<file path="src/rtl/crot_rr_scheduler.sv">
`ifndef TOTAL_WIDTH
`define TOTAL_WIDTH 16
`endif

// Generic synchronous FIFO with occupancy count and registered storage.
// Latency: push visible at the head the cycle after the write; pop takes effect on the next edge.
// Backpressure: none internally; the caller must never push into a full FIFO unless it pops in the same cycle.
module crot_fifo #(
   parameter int W     = 8,
   parameter int DEPTH = 8
) (
   input  logic                       clk,
   input  logic                       rst,
   input  logic                       push_vld,
   input  logic [W-1:0]               push_dat,
   input  logic                       pop_rdy,
   output logic                       out_vld,
   output logic [W-1:0]               out_dat,
   output logic [$clog2(DEPTH+1)-1:0] count
);

   localparam int AW = $clog2(DEPTH);
   localparam int CW = $clog2(DEPTH + 1);

   logic [W-1:0]  mem [DEPTH];
   logic [AW-1:0] wr_ptr;
   logic [AW-1:0] rd_ptr;
   logic [CW-1:0] cnt;
   logic          do_pop;

   assign do_pop  = out_vld & pop_rdy;
   assign out_vld = (cnt != '0);
   // Head is forced to zero when empty so stale storage never shows on the outputs.
   assign out_dat = out_vld ? mem[rd_ptr] : '0;
   assign count   = cnt;

   // Storage write; entries carry no reset since occupancy is tracked separately.
   always_ff @(posedge clk) begin
      if (push_vld) mem[wr_ptr] <= push_dat;
   end

   // Pointer and occupancy bookkeeping; power-of-2 depth lets pointers wrap naturally.
   always_ff @(posedge clk or posedge rst) begin
      if (rst) begin
         wr_ptr <= '0;
         rd_ptr <= '0;
         cnt    <= '0;
      end else begin
         if (push_vld) wr_ptr <= wr_ptr + 1'b1;
         if (do_pop)   rd_ptr <= rd_ptr + 1'b1;
         case ({push_vld, do_pop})
            2'b10:   cnt <= cnt + 1'b1;
            2'b01:   cnt <= cnt - 1'b1;
            default: cnt <= cnt;
         endcase
      end
   end

endmodule

// Round-robin share of one fixed-latency CROT datapath among NUM_REQ requesters, results tagged by id.
// Latency: accept -> dp issue 1 cycle, dp issue -> result LAT cycles, result -> rsp_valid 1 cycle (LAT+2 total).
// Backpressure: credits (in flight + buffered < FIFO_DEPTH) gate req_ready so the unstallable datapath never overflows.
module crot_rr_scheduler #(
   parameter int NUM_REQ    = 4,
   parameter int DATA_W     = `TOTAL_WIDTH,
   parameter int LAT        = 3,
   parameter int FIFO_DEPTH = 8
) (
   input  logic                         clk,
   input  logic                         rst,
   input  logic [NUM_REQ-1:0]           req_valid,
   output logic [NUM_REQ-1:0]           req_ready,
   input  logic [NUM_REQ*DATA_W-1:0]    req_ar,
   input  logic [NUM_REQ*DATA_W-1:0]    req_ai,
   input  logic [NUM_REQ*2-1:0]         req_k,
   input  logic [NUM_REQ-1:0]           req_ctrl,
   output logic                         dp_valid,
   output logic [1:0]                   dp_k,
   output logic [DATA_W-1:0]            dp_ar,
   output logic [DATA_W-1:0]            dp_ai,
   input  logic [DATA_W-1:0]            dp_pr,
   input  logic [DATA_W-1:0]            dp_pi,
   output logic                         rsp_valid,
   input  logic                         rsp_ready,
   output logic [$clog2(NUM_REQ)-1:0]   rsp_id,
   output logic [DATA_W-1:0]            rsp_pr,
   output logic [DATA_W-1:0]            rsp_pi,
   output logic                         busy
);

   localparam int ID_W  = $clog2(NUM_REQ);
   localparam int CNT_W = $clog2(FIFO_DEPTH + 1);
   localparam int FW    = ID_W + 2 * DATA_W;

   logic [ID_W-1:0]  ptr;
   logic             can_issue;
   logic             grant_any;
   logic [ID_W-1:0]  grant_id;
   logic [ID_W:0]    idx;
   logic [ID_W-1:0]  sel;
   logic [CNT_W-1:0] inflight;
   logic [CNT_W-1:0] fifo_count;
   logic [ID_W-1:0]  dp_id;
   logic [LAT-1:0]   tag_vld;
   logic [ID_W-1:0]  tag_id [LAT];
   logic             tail_vld;
   logic [FW-1:0]    fifo_out;

   // Credit check on registered counts only; reset also blocks grants so req_ready reads zero while held.
   assign can_issue = !rst &&
                      (({1'b0, inflight} + {1'b0, fifo_count}) < (CNT_W+1)'(FIFO_DEPTH));

   // Rotating-priority search starting at ptr; first valid requester wins.
   always_comb begin
      grant_any = 1'b0;
      grant_id  = '0;
      idx       = '0;
      sel       = '0;
      for (int o = 0; o < NUM_REQ; o++) begin
         idx = {1'b0, ptr} + (ID_W+1)'(o);
         if (idx >= (ID_W+1)'(NUM_REQ)) idx = idx - (ID_W+1)'(NUM_REQ);
         sel = idx[ID_W-1:0];
         if (can_issue && !grant_any && req_valid[sel]) begin
            grant_any = 1'b1;
            grant_id  = sel;
         end
      end
   end

   // One-hot ready for the granted requester only.
   always_comb begin
      req_ready = '0;
      if (grant_any) req_ready[grant_id] = 1'b1;
   end

   // Pointer moves just past the winner so it gets lowest priority next time.
   always_ff @(posedge clk or posedge rst) begin
      if (rst) begin
         ptr <= '0;
      end else if (grant_any) begin
         ptr <= (grant_id == ID_W'(NUM_REQ - 1)) ? '0 : grant_id + 1'b1;
      end
   end

   // Issue register; operands and angle hold when idle, control bit off forces the identity code.
   always_ff @(posedge clk or posedge rst) begin
      if (rst) begin
         dp_valid <= 1'b0;
         dp_k     <= 2'd0;
         dp_ar    <= '0;
         dp_ai    <= '0;
         dp_id    <= '0;
      end else begin
         dp_valid <= grant_any;
         if (grant_any) begin
            dp_k  <= req_ctrl[grant_id] ? req_k[grant_id*2 +: 2] : 2'd0;
            dp_ar <= req_ar[grant_id*DATA_W +: DATA_W];
            dp_ai <= req_ai[grant_id*DATA_W +: DATA_W];
            dp_id <= grant_id;
         end
      end
   end

   // Tag pipe tracks the datapath stage by stage so the tail lines up with dp_pr/dp_pi.
   always_ff @(posedge clk or posedge rst) begin
      if (rst) begin
         tag_vld <= '0;
         for (int s = 0; s < LAT; s++) tag_id[s] <= '0;
      end else begin
         tag_vld[0] <= dp_valid;
         tag_id[0]  <= dp_id;
         for (int s = 1; s < LAT; s++) begin
            tag_vld[s] <= tag_vld[s-1];
            tag_id[s]  <= tag_id[s-1];
         end
      end
   end

   assign tail_vld = tag_vld[LAT-1];

   // Ops between accept and FIFO push; counts the issue register as well as the tag pipe.
   always_ff @(posedge clk or posedge rst) begin
      if (rst) begin
         inflight <= '0;
      end else begin
         case ({grant_any, tail_vld})
            2'b10:   inflight <= inflight + 1'b1;
            2'b01:   inflight <= inflight - 1'b1;
            default: inflight <= inflight;
         endcase
      end
   end

   crot_fifo #(
      .W     (FW),
      .DEPTH (FIFO_DEPTH)
   ) u_rsp_fifo (
      .clk      (clk),
      .rst      (rst),
      .push_vld (tail_vld),
      .push_dat ({tag_id[LAT-1], dp_pr, dp_pi}),
      .pop_rdy  (rsp_ready),
      .out_vld  (rsp_valid),
      .out_dat  (fifo_out),
      .count    (fifo_count)
   );

   assign {rsp_id, rsp_pr, rsp_pi} = fifo_out;
   assign busy = (inflight != '0) | (fifo_count != '0) | dp_valid;

endmodule

</file>
<file path="config.mk">
export PLATFORM = asap7
export DESIGN_NAME = crot_rr_scheduler
export DESIGN_NICKNAME = d
export VERILOG_FILES = /design/src/rtl/crot_rr_scheduler.sv
export SDC_FILE = /design/constraint.sdc
export NUM_CORES = 1
export LEC_CHECK = 0
export BUFFER_PORTS_ARGS = -buffer_cell BUFx2_ASAP7_75t_R
export CAP_MARGIN = 30
export CORE_ASPECT_RATIO = 0.6
export CORE_MARGIN = 0.75
export CORE_UTILIZATION = 55
export CORNER = BC
export CTS_BUF_LIST = BUFx8_ASAP7_75t_R
export CTS_CLUSTER_DIAMETER = 30
export DETAILED_ROUTE_END_ITERATION = 8
export GPL_ROUTABILITY_DRIVEN = 0
export PLACE_DENSITY_LB_ADDON = 0.2
export REMOVE_ABC_BUFFERS = 1
export SYNTH_ARGS = -nofsm -noshare
export SYNTH_HDL_FRONTEND = slang
export SYNTH_SLANG_ARGS = --single-unit
</file>
<file path="constraint.sdc">
# times in ps, capacitances in fF
create_clock -name clk -period 890 [get_ports clk]
set_input_delay 222.5 -clock clk [delete_from_list [all_inputs] [get_ports clk]]
set_output_delay 222.5 -clock clk [all_outputs]
set_load 2 [all_outputs]
</file>
# --- Yosys cells after proc, flatten, opt, wreduce, memory -nomap -nowiden ---
# Memory sizes are Yosys's and may differ from the RTL's.
# Index checks and enable logic that the tools add are counted.
# W data, S select, Z words.
classes:
  addsub: 15
  n_lt_le_gt_ge: 11
  n_eq_ne: 5
  shifts: 3
  n_mux: 32
  n_bitwise: 3
  reduce_logical: 17
op_table:
  columns: ["cell", "count"]
  rows:
  - ["$shiftx A64 B7 Y16", 2]
  - ["$mux W34", 1]
  - ["$mux W2", 10]
  - ["$pmux W4 S2", 2]
  - ["$lt A2 B3 Y1 const B", 5]
  - ["$mux W1", 12]
  - ["$bmux W1 S2", 5]
  - ["$ge A3 B3 Y1 const B", 3]
  - ["$logic_and A1 B1 Y1", 9]
  - ["$add A4 B1 Y4 const B", 2]
  - ["$reduce_bool A4 Y1", 2]
  - ["$shiftx A8 B4 Y2", 1]
  - ["$sub A2 B1 Y2 const B", 4]
  - ["$sub A4 B1 Y4 const B", 2]
  - ["$add A2 B2 Y3 const B", 2]
  - ["$add A3 B1 Y3 const B", 2]
  - ["$eq A2 B2 Y1 const B", 3]
  - ["$add A4 B4 Y5", 1]
  - ["$lt A5 B4 Y1 const B", 1]
  - ["$eq A2 B1 Y1 const B", 2]
  - ["$logic_not A1 Y1", 4]
  - ["$mux W4", 1]
  - ["$reduce_bool A2 Y1", 2]
  - ["$add A2 B1 Y3 const B", 1]
  - ["6 further kinds", 7]
word_totals:
  reg_bits: 62
  ramBits: 272
  inputBits: 179
  output_inout_bits: 75
  wordCells: 101
  memories: 1
mem_list:
  columns: ["memory", "words", "width", "rd", "rd_ports_with_merged_regs", "wr", "line_no", "text"]
  rows:
  - ["u_rsp_fifo.mem", 8, 34, 1, 0, 1, "25", "logic [W-1:0] mem [DEPTH];"]

# --- Depth between registers and ports, before layout ---
# Gate-level depths: netlist of the first run.
depth:
  ltp_word: 23
  ltp_mapped: 13
  ltp_nobuf: 11

# --- Hierarchy ---
# A second synthesis of the first run with hierarchy kept.
unflattened:
  hier_cells: 1809
  hier_area_um2: 242.888
by_module_without_submodules:
  columns: ["mod", "n_inst", "cells_each", "area_each_um2", "seq_area_each_um2"]
  rows:
  - ["crot_fifo", 1, 1408, 190.371, 83.106]
  - ["crot_rr_scheduler", 1, 401, 52.517, 19.712]

# --- Worst setup path after synthesis of the first run ---
# Ideal clock, no wire load.
synth_timing:
  kind: "input-to-output"
  start: "in rst"
  end: "out req_ready[0]"
  arrival_time_ps: 539.5
  required_ps: 667.5
  slack_ps: 128.0
  path_stages: 8
  path_buffers: 4
  path_cell_list: "INVx1 -> OA211x2 -> BUFx6f -> OA21x2 -> BUFx2 -> BUFx2 -> BUFx2 -> AND3x1"
synth_via:
  elab_chain_cells: 21
  elab_cells_between_ends: 26
  cone_classes: "order compare (2); mux (11); reduce/logical (13)"
synth_lines:
  columns: ["element", "line_no", "text"]
  rows:
  - ["start, declared", "71", "input logic rst,"]
  - ["$logic_not A1 Y1 (no source line) (*)", null, null]
  - ["$logic_and A1 B1 Y1 (*)", "111", "assign can_issue = !rst &&"]
  - ["$logic_and A1 B1 Y1", "124", "if (can_issue && !grant_any && req_valid[sel]) begin"]
  - ["$mux W1", "124", null]
  - ["$logic_not A1 Y1", "124", null]
  - ["$logic_and A1 B1 Y1 (2 in a row)", "124", null]
  - ["$mux W1", "124", null]
  - ["$logic_not A1 Y1", "124", null]
  - ["[... 3 more ...]", null, null]
  - ["$logic_not A1 Y1", "124", null]
  - ["$logic_and A1 B1 Y1 (2 in a row)", "124", null]
  - ["$mux W2", "124", null]
  - ["$lt A2 B3 Y1 (implied by the code) or $ge A2 B1 Y1 (tied branches)", "134", "if (grant_any) req_ready[grant_id] = 1'b1;"]
  - ["$logic_and A1 B1 Y1 (implied by the code)", "134", null]
  - ["$mux W1 (implied by the code)", "134", null]
  - ["$demux W1 S2", "134", null]
  - ["$mux W4 (*)", "134", null]
  - ["end, declared", "73", "output logic [NUM_REQ-1:0] req_ready,"]
# Every way passes the cells marked *; elsewhere a longest branch is shown, timed or not.

# --- Worst setup path after layout of the first run ---
# Same ends and word-level chain as after synthesis.

==> results of run 1 <==
-- final timing paths --
kind / start / end / slack (ps) / cells after the start
max in group asynchronous: rst / ptr[1] / 647 / 4
setup reg to reg: u_rsp_fifo.count[3] / inflight[2] / 498 / 8
hold / removal: tag_id[4] / tag_id[2] / 29 / 1
setup / recovery: rst / req_ready[0] / 176 / 6
hold reg to reg: tag_id[4] / tag_id[2] / 29 / 1
min in group asynchronous: rst / dp_ar[5] / 180 / 3
-- final cells by class --
| type | instances | share of cell area (%) |
|---|---|---|
| sequential | 334 | 38.9 |
| clock buffer | 47 | 3.11 |
| clock inverter | 14 | 0.270 |
| multi-input combinational | 1193 | 43.7 |
| inverter | 206 | 3.42 |
| tap | 148 | 1.63 |
| tie | 62 | 1.03 |
| timing repair buffer | 275 | 7.99 |
-- logic make-up (layout without fill, tap and decap cells) --
| group | after synthesis | count (layout) | synth area share, % |
|---|---|---|---|
| xor+xnor | 13 | 13 | 0.871 |
| fa+ha+maj | 3 | 3 | 0.225 |
| buf+inv | 364 | 542 | 8.83 |
| compound gates | 541 | 541 | 23.3 |
| flops | 334 | 334 | 43.0 |
| simple gates | 636 | 636 | 23.8 |
| other cells | 1 | 62 | 0.0183 |
-- metal layers --
layer | vias up | GRT usage [%] | share of wire (%)
M4 | 311 | 2.79 | 9.7
M2 | 9212 | 29.4 | 40
M5 | 0 | 3.39 | 5.0
M1 | 6693 | - | -
M6 | 0 | 0 | 0
M3 | 1014 | 21.8 | 45
M7 | - | 0 | 0
-- sequential cells by signal (all words and copies together) (netlist names) --
register           flops
u_rsp_fifo.mem       272
dp_ai                 16
dp_ar                 16
tag_id                 6
inflight               4
u_rsp_fifo.count       4
tag_vld                3
u_rsp_fifo.rd_ptr      3
u_rsp_fifo.wr_ptr      3
dp_id                  2
dp_k                   2
ptr                    2
dp_valid               1
-- per-stage QoR --
stage	utilization, %	area, um2
4_1_cts	61.6	264
6_report	61.7	264
2_1_floorplan	-	230
3_5_place_dp	59.5	255
3_3_place_gp	59.4	255
5_1_grt	61.7	264
-- worst max-delay path: stages --
cell	delay, ps
BUFx2	11
INVx2	5
OA211x2	51
AOI22x1	119
AND3x1	34
BUFx2	16
-- power groups by stage --
stage               sequential (W)  combinational, W  clock [W]
floorplan                 0.000669          0.000805          0
detailed placement        0.000582          0.000681          0
global route              0.000565          0.000725   0.000464
finish                    0.000565          0.000715   0.000442
CTS                       0.000565          0.000683   0.000445
global placement          0.000591          0.000671          0
-- layout by cell type (no fill, tap or decap), types with 2 or more instances in the layout --
master / synthesis / routed
AOI21x1: 2 / 2
INVx2: 0 / 3
DFFASRHQNx1: 62 / 62
AO21x2: 30 / 30
BUFx8: 0 / 47
AND3x1: 47 / 40
OA21x2: 22 / 22
NAND2x1: 160 / 160
AND2x2: 12 / 12
AND2x4: 2 / 2
INVx3: 1 / 2
AND3x2: 0 / 7
NAND3x2: 2 / 2
DFFHQNx1: 272 / 272
OR4x1: 6 / 6
BUFx2: 147 / 253
OR3x1: 73 / 73
OA22x2: 3 / 3
AO222x2: 32 / 32
XOR2x2: 3 / 3
BUFx16f: 0 / 2
INVx1: 205 / 214
NOR2x1: 297 / 296
BUFx6f: 6 / 3
FAx1: 2 / 2
AO21x1: 302 / 302
BUFx3: 3 / 16
AND4x1: 33 / 33
OA211x2: 140 / 140
OAI21x1: 3 / 3
TIEHIx1: 1 / 62
AO31x2: 2 / 2
XNOR2x2: 10 / 10
==> impl_metrics.csv, run 1 <==
group,metric,value,unit
sta,rsz0062_at_grt,"false",
route,drt_wl_total,4900,um
global_route,grt_use_total,11.7,%
floorplanning,die-height,17.7,um
clock_network,cts_hold_buf,0,
power_and_ir_drop,power_frac_clock,25.6,%
logic_synthesis,synthTopCellsByArea,"DFFHQNx1, AO21x1, NOR2x1",
floorplanning,fp-row-count,59,
logic_synthesis,yosysTopAreaCellShare,33.1,%
finish,multi_input_area,116,um2
power_and_ir_drop,finalPower,0.00172,W
clock_network,cts_buffer_depth,3,
setup_path,end_kind,"output port",
power_and_ir_drop,swShare,31.0,%
sta,hold_viol,0,
finish,nets,2290,
setup_path,path_class,"in -> out",
placement,dp_hpwl,3040,um
sta,fin_crit,714,ps
clock_network,clock_sinks,334,
logic_synthesis,avgSynthCellArea,0.127,um2
logic_synthesis,synth-main-ff-cell,"DFFHQNx1",
floorplanning,die_area,502,um2
sta,finalCritPeriodShare,80.2,%
clock_network,cts_tree,"built",
clock_network,cts-htree-levels,2,
setup_path,critPathLaunchType,"input port",
floorplanning,dieWidth,28.4,um
power_and_ir_drop,p_leak,175,nW
sta,max-slew-margin-rel,-4.27,%
finish,drive_above_1_share,28.1,%
power_and_ir_drop,p_per_area,6510,nW/um2
route,m2Wirelength,1980,um
clock_network,numCtsBuffers,37,
power_and_ir_drop,vdd_drop_max,3.90,mV
route,routed_via_density,7.56,
clock_network,cts_setup_buffers,0,
logic_synthesis,synthArstFlopShare,18.6,%
logic_synthesis,synthTopCellsByCount,"AO21x1, NOR2x1, DFFHQNx1, INVx1, NAND2x1",
setup_path,required,668,ps
status,outcome,"finished with violations",
power_and_ir_drop,netSwitchingPower,0.000534,W
logic_synthesis,yosysWarnings,1,
route,post-route-drc-count,0,
clock_network,insertion_delay,63,ps
placement,place_ws,197,ps
sta,hold_slack,29.3,ps
floorplanning,start_util,55.9,%
sta,final_max_slew_viol_count,33,
sta,worstMarginPinSlew,334,ps
sta,fmax,1.40,GHz
clock_network,root_buffer,"BUFx8",
power_and_ir_drop,power_frac_seq,32.8,%
route,wl_per_cell,2.15,um
floorplanning,core_region_area,428,um2
sta,setup_viol,0,
setup_path,crit_arrival,491,ps
flow_run,cap_violations,0,
global_route,grt_pass1_wl,7670,um
placement,dp.cells,2216,
route,drt_iter0_drc,386,
logic_synthesis,synthCells,1892,
route,dr_wl_m3,2200,um
logic_synthesis,syn_area,239,um2
logic_synthesis,synth.most_common_cell,"AO21x1",
clock_network,post_cts_resized,0,
finish,regArea,103,um2
power_and_ir_drop,p_comb_share,41.5,%
global_route,first_global_vias,15700,
sta,finalClockSkew,3.89,ps
setup_path,critPathMaxFanout,38,
placement,io_buffers,253,
logic_synthesis,synth_cell_types,40,
worst_hold_path,hold_class,"reg -> reg",
finish,syn_to_final_growth,10.5,%
global_route,grt_max_degree,121,
sta,setup_slack,176,ps
route,m4_wirelength,473,um
power_and_ir_drop,p_int,0.00119,W
finish,fill_cells,2263,
route,firstDrtPassIters,4,
finish,stdcell_count,2279,
route,ant_nets,0,
logic_synthesis,yosysSeqAreaShare,43.0,%
status,violations,"slew limit",
finish,antenna_cells,0,
route,num_vias,17200,
sta,final.setup.tns,0,ps
logic_synthesis,ys_ff_latch,334,
global_route,grt_overflow,0,
clock_network,clkTransAtPathRegs,13,ps
logic_synthesis,synth_largest_area_cell,"DFFHQNx1",
floorplanning,io_pins,254,
Note: power is estimated with default switching activity, not from simulation.
==> run 2: changes to the inputs <==
ABC_AREA = 1   (was default)
clock period = 700 ps   (was 890 ps; I/O delays follow)
==> run 2 against run 1 <==
The run now ends clean. Die area rose by 2.9%. Clock skew fell by 1.2 ps. Worst hold slack improved by 0.27 ps. Sequential power rose by 23%. Synthesized cell count rose by 0.63%. Largest cell class unchanged.
==> impl_metrics.csv, run 2 <==
group,metric,value,unit
power_and_ir_drop,p_leak,168,nW
logic_synthesis,ys_ff_latch,334,
logic_synthesis,yosysWarnings,1,
route,ant_nets,0,
route,num_vias,17600,
status,outcome,"finished, final reports clean",
placement,dp_hpwl,3240,um
worst_hold_path,hold_path_depth,1,
power_and_ir_drop,vdd_drop_max,6.35,mV
placement,placed_area,265,um2
route,drt_iter0_drc,317,
clock_network,post_cts_resized,0,
route,wl_per_cell,2.23,um
setup_path,r2r_start,"ptr[0]",
global_route,grt_max_degree,137,
logic_synthesis,synthTopCellsByArea,"DFFHQNx1, NAND2x1, AO21x1",
clock_network,root_buffer,"BUFx8",
logic_synthesis,synthCells,1904,
floorplanning,die-height,17.9,um
logic_synthesis,yosysSeqAreaShare,41.7,%
finish,syn_to_final_growth,10.7,%
clock_network,cts-htree-levels,2,
clock_network,numCtsBuffers,36,
sta,worstMarginPinSlew,246,ps
sta,rsz0062_at_grt,"false",
placement,io_buffers,253,
worst_hold_path,holdPathEnd,"tag_vld[2]",
route,post-route-drc-count,0,
flow_run,cap_violations,0,
sta,setup_slack,139,ps
clock_network,cts_hold_buf,0,
setup_path,crit_arrival,386,ps
global_route,grt_overflow,0,
clock_network,clock_sinks,334,
finish,mostFrequentLayoutCells,"NAND2x1, AO21x1, OA21x2, DFFHQNx1, BUFx2",
setup_path,slowest_delay,40,ps
finish,finish.utilization,61.7,%
sta,hold_viol,0,
finish,nets,2316,
setup_path,r2r_end,"dp_ai[1]",
clock_network,cts_setup_buffers,0,
finish,final_area,273,um2
finish,largest_reg_flops,272,
finish,antenna_cells,0,
finish,final_common_cell,"NAND2x1",
clock_network,cts_tree,"built",
setup_path,required,525,ps
setup_path,ff2ff_path_depth,13,
global_route,grt_use_total,12.0,%
sta,setup_viol,0,
logic_synthesis,yosysTopAreaCellShare,32.1,%
setup_path,reg2reg_slack,279,ps
finish,top_regs,"u_rsp_fifo.mem: 272 flops, dp_ai: 16 flops, dp_ar: 16 flops",
finish,drive_above_1_share,30.6,%
clock_network,insertion_delay,61,ps
global_route,first_global_vias,16600,
power_and_ir_drop,p_per_area,7630,nW/um2
power_and_ir_drop,finalPower,0.00208,W
floorplanning,dieWidth,28.8,um
logic_synthesis,syn_area,247,um2
setup_path,path_class,"in -> out",
worst_hold_path,hold_class,"reg -> reg",
setup_path,crit_chain,"BUFx2 > NOR2x1 > NAND2x1 > NOR2x1 > INVx1 > AO31x2 > AOI21x1 > NOR2x2 > NAND2x1 > INVx1 > BUFx2",
sta,fin_crit,561,ps
logic_synthesis,synth-main-ff-cell,"DFFHQNx1",
sta,final.setup.tns,0,ps
finish,regMostFlops,"u_rsp_fifo.mem",
setup_path,slowest_stage,"NOR2x2",
placement,place_ws,139,ps
setup_path,critPathMaxFanout,22,
sta,finalClockSkew,2.70,ps
sta,fmax,1.78,GHz
floorplanning,io_pins,254,
clock_network,clkTransAtPathRegs,13,ps
clock_network,cts_buffer_depth,3,
worst_hold_path,worstHoldStart,"tag_vld[1]",
logic_synthesis,synthArstFlopShare,18.6,%
global_route,grt_pass1_wl,8160,um
logic_synthesis,synth_largest_area_cell,"DFFHQNx1",
sta,max-slew-margin-rel,23.1,%
logic_synthesis,synthTopCellsByCount,"NAND2x1, AO21x1, OA21x2, DFFHQNx1, BUFx2",
logic_synthesis,synth_cell_types,32,
logic_synthesis,synth.most_common_cell,"NAND2x1",
floorplanning,fp-row-count,60,
setup_path,end_kind,"output port",
logic_synthesis,avgSynthCellArea,0.130,um2
route,routed_via_density,7.63,
floorplanning,die_area,517,um2
floorplanning,core_region_area,443,um2
route,firstDrtPassIters,4,
sta,finalCritPeriodShare,80.1,%
setup_path,critPathLaunchType,"input port",
route,drt_wl_total,5170,um
floorplanning,start_util,55.7,%
sta,final_max_slew_viol_count,0,
[run 2: cell count changes after synthesis, sizes merged, moves of 32 or more]
cell   change
OAI21     +39
AND3      -40
AND4      -33
AO222     -32
NOR2     -264
AOI21    +110
NAND2    +338
OA211    -140
OA21     +256
OR3       -73
INV      -132
[run 2: worst max path at each step]
stage / from / end / slack [ps]
CTS: rst / req_ready[1] / 138
floorplan: u_rsp_fifo.rd_ptr[0] / rsp_id[1] / -267
detailed placement: rst / req_ready[1] / 139
finish: rst / req_ready[1] / 139
global placement: rst / req_ready[1] / 142
global route: rst / req_ready[1] / 131
[run 2: metrics by stage]
stage / instances / hold WS, ps
floorplan: 1820 / 30.8
global placement: 2245 / 31.2
detailed placement: 2248 / 31.6
CTS: 2311 / 30.4
global route: 2311 / 30.7
finish: 2311 / 29.6
[run 2: critical path: cells and delay by family]
| kind | cells | cell delay, ps |
|---|---|---|
| and+or+nand+nor | 5 | 100 |
| AOI/OAI and AO/OA | 2 | 47 |
| buffers and inverters | 4 | 59 |
[run 2: area by class of cell]
type / count / area (um2)
fill: 2425 / 169
multi-input combinational: 1350 / 130
sequential: 334 / 103
timing repair buffer: 277 / 21.4
clock buffer: 44 / 7.70
tap: 151 / 4.40
inverter: 74 / 3.43
tie: 62 / 2.71
clock inverter: 19 / 0.991
[run 2: layer usage]
layer	global-route usage, %	vias to the layer above	routed length [um]
M7	0	-	0
M6	0	0	0
M5	3.03	2	239
M4	2.69	310	490
M3	22.9	1049	2360
M2	30.2	9565	2070
M1	-	6709	-
[run 2: power breakdown]
part,internal [W],switching [W]
Combinational,0.000406,0.000437
Sequential,0.000684,0.00000885
Clock,0.000291,0.000258
Total,0.00138,0.000704
[run 2: kinds of logic after synthesis]
| logic type | Yosys count | synth area share, % |
|---|---|---|
| adder cells (fa/ha/maj) | 2 | 0.165 |
| XOR/XNOR | 14 | 0.910 |
| AO/OA/AOI/OAI | 781 | 31.3 |
| other | 1 | 0.0177 |
| AND/OR/NAND/NOR | 553 | 20.0 |
| flip-flops | 334 | 41.7 |
| buffers and inverters | 219 | 5.93 |
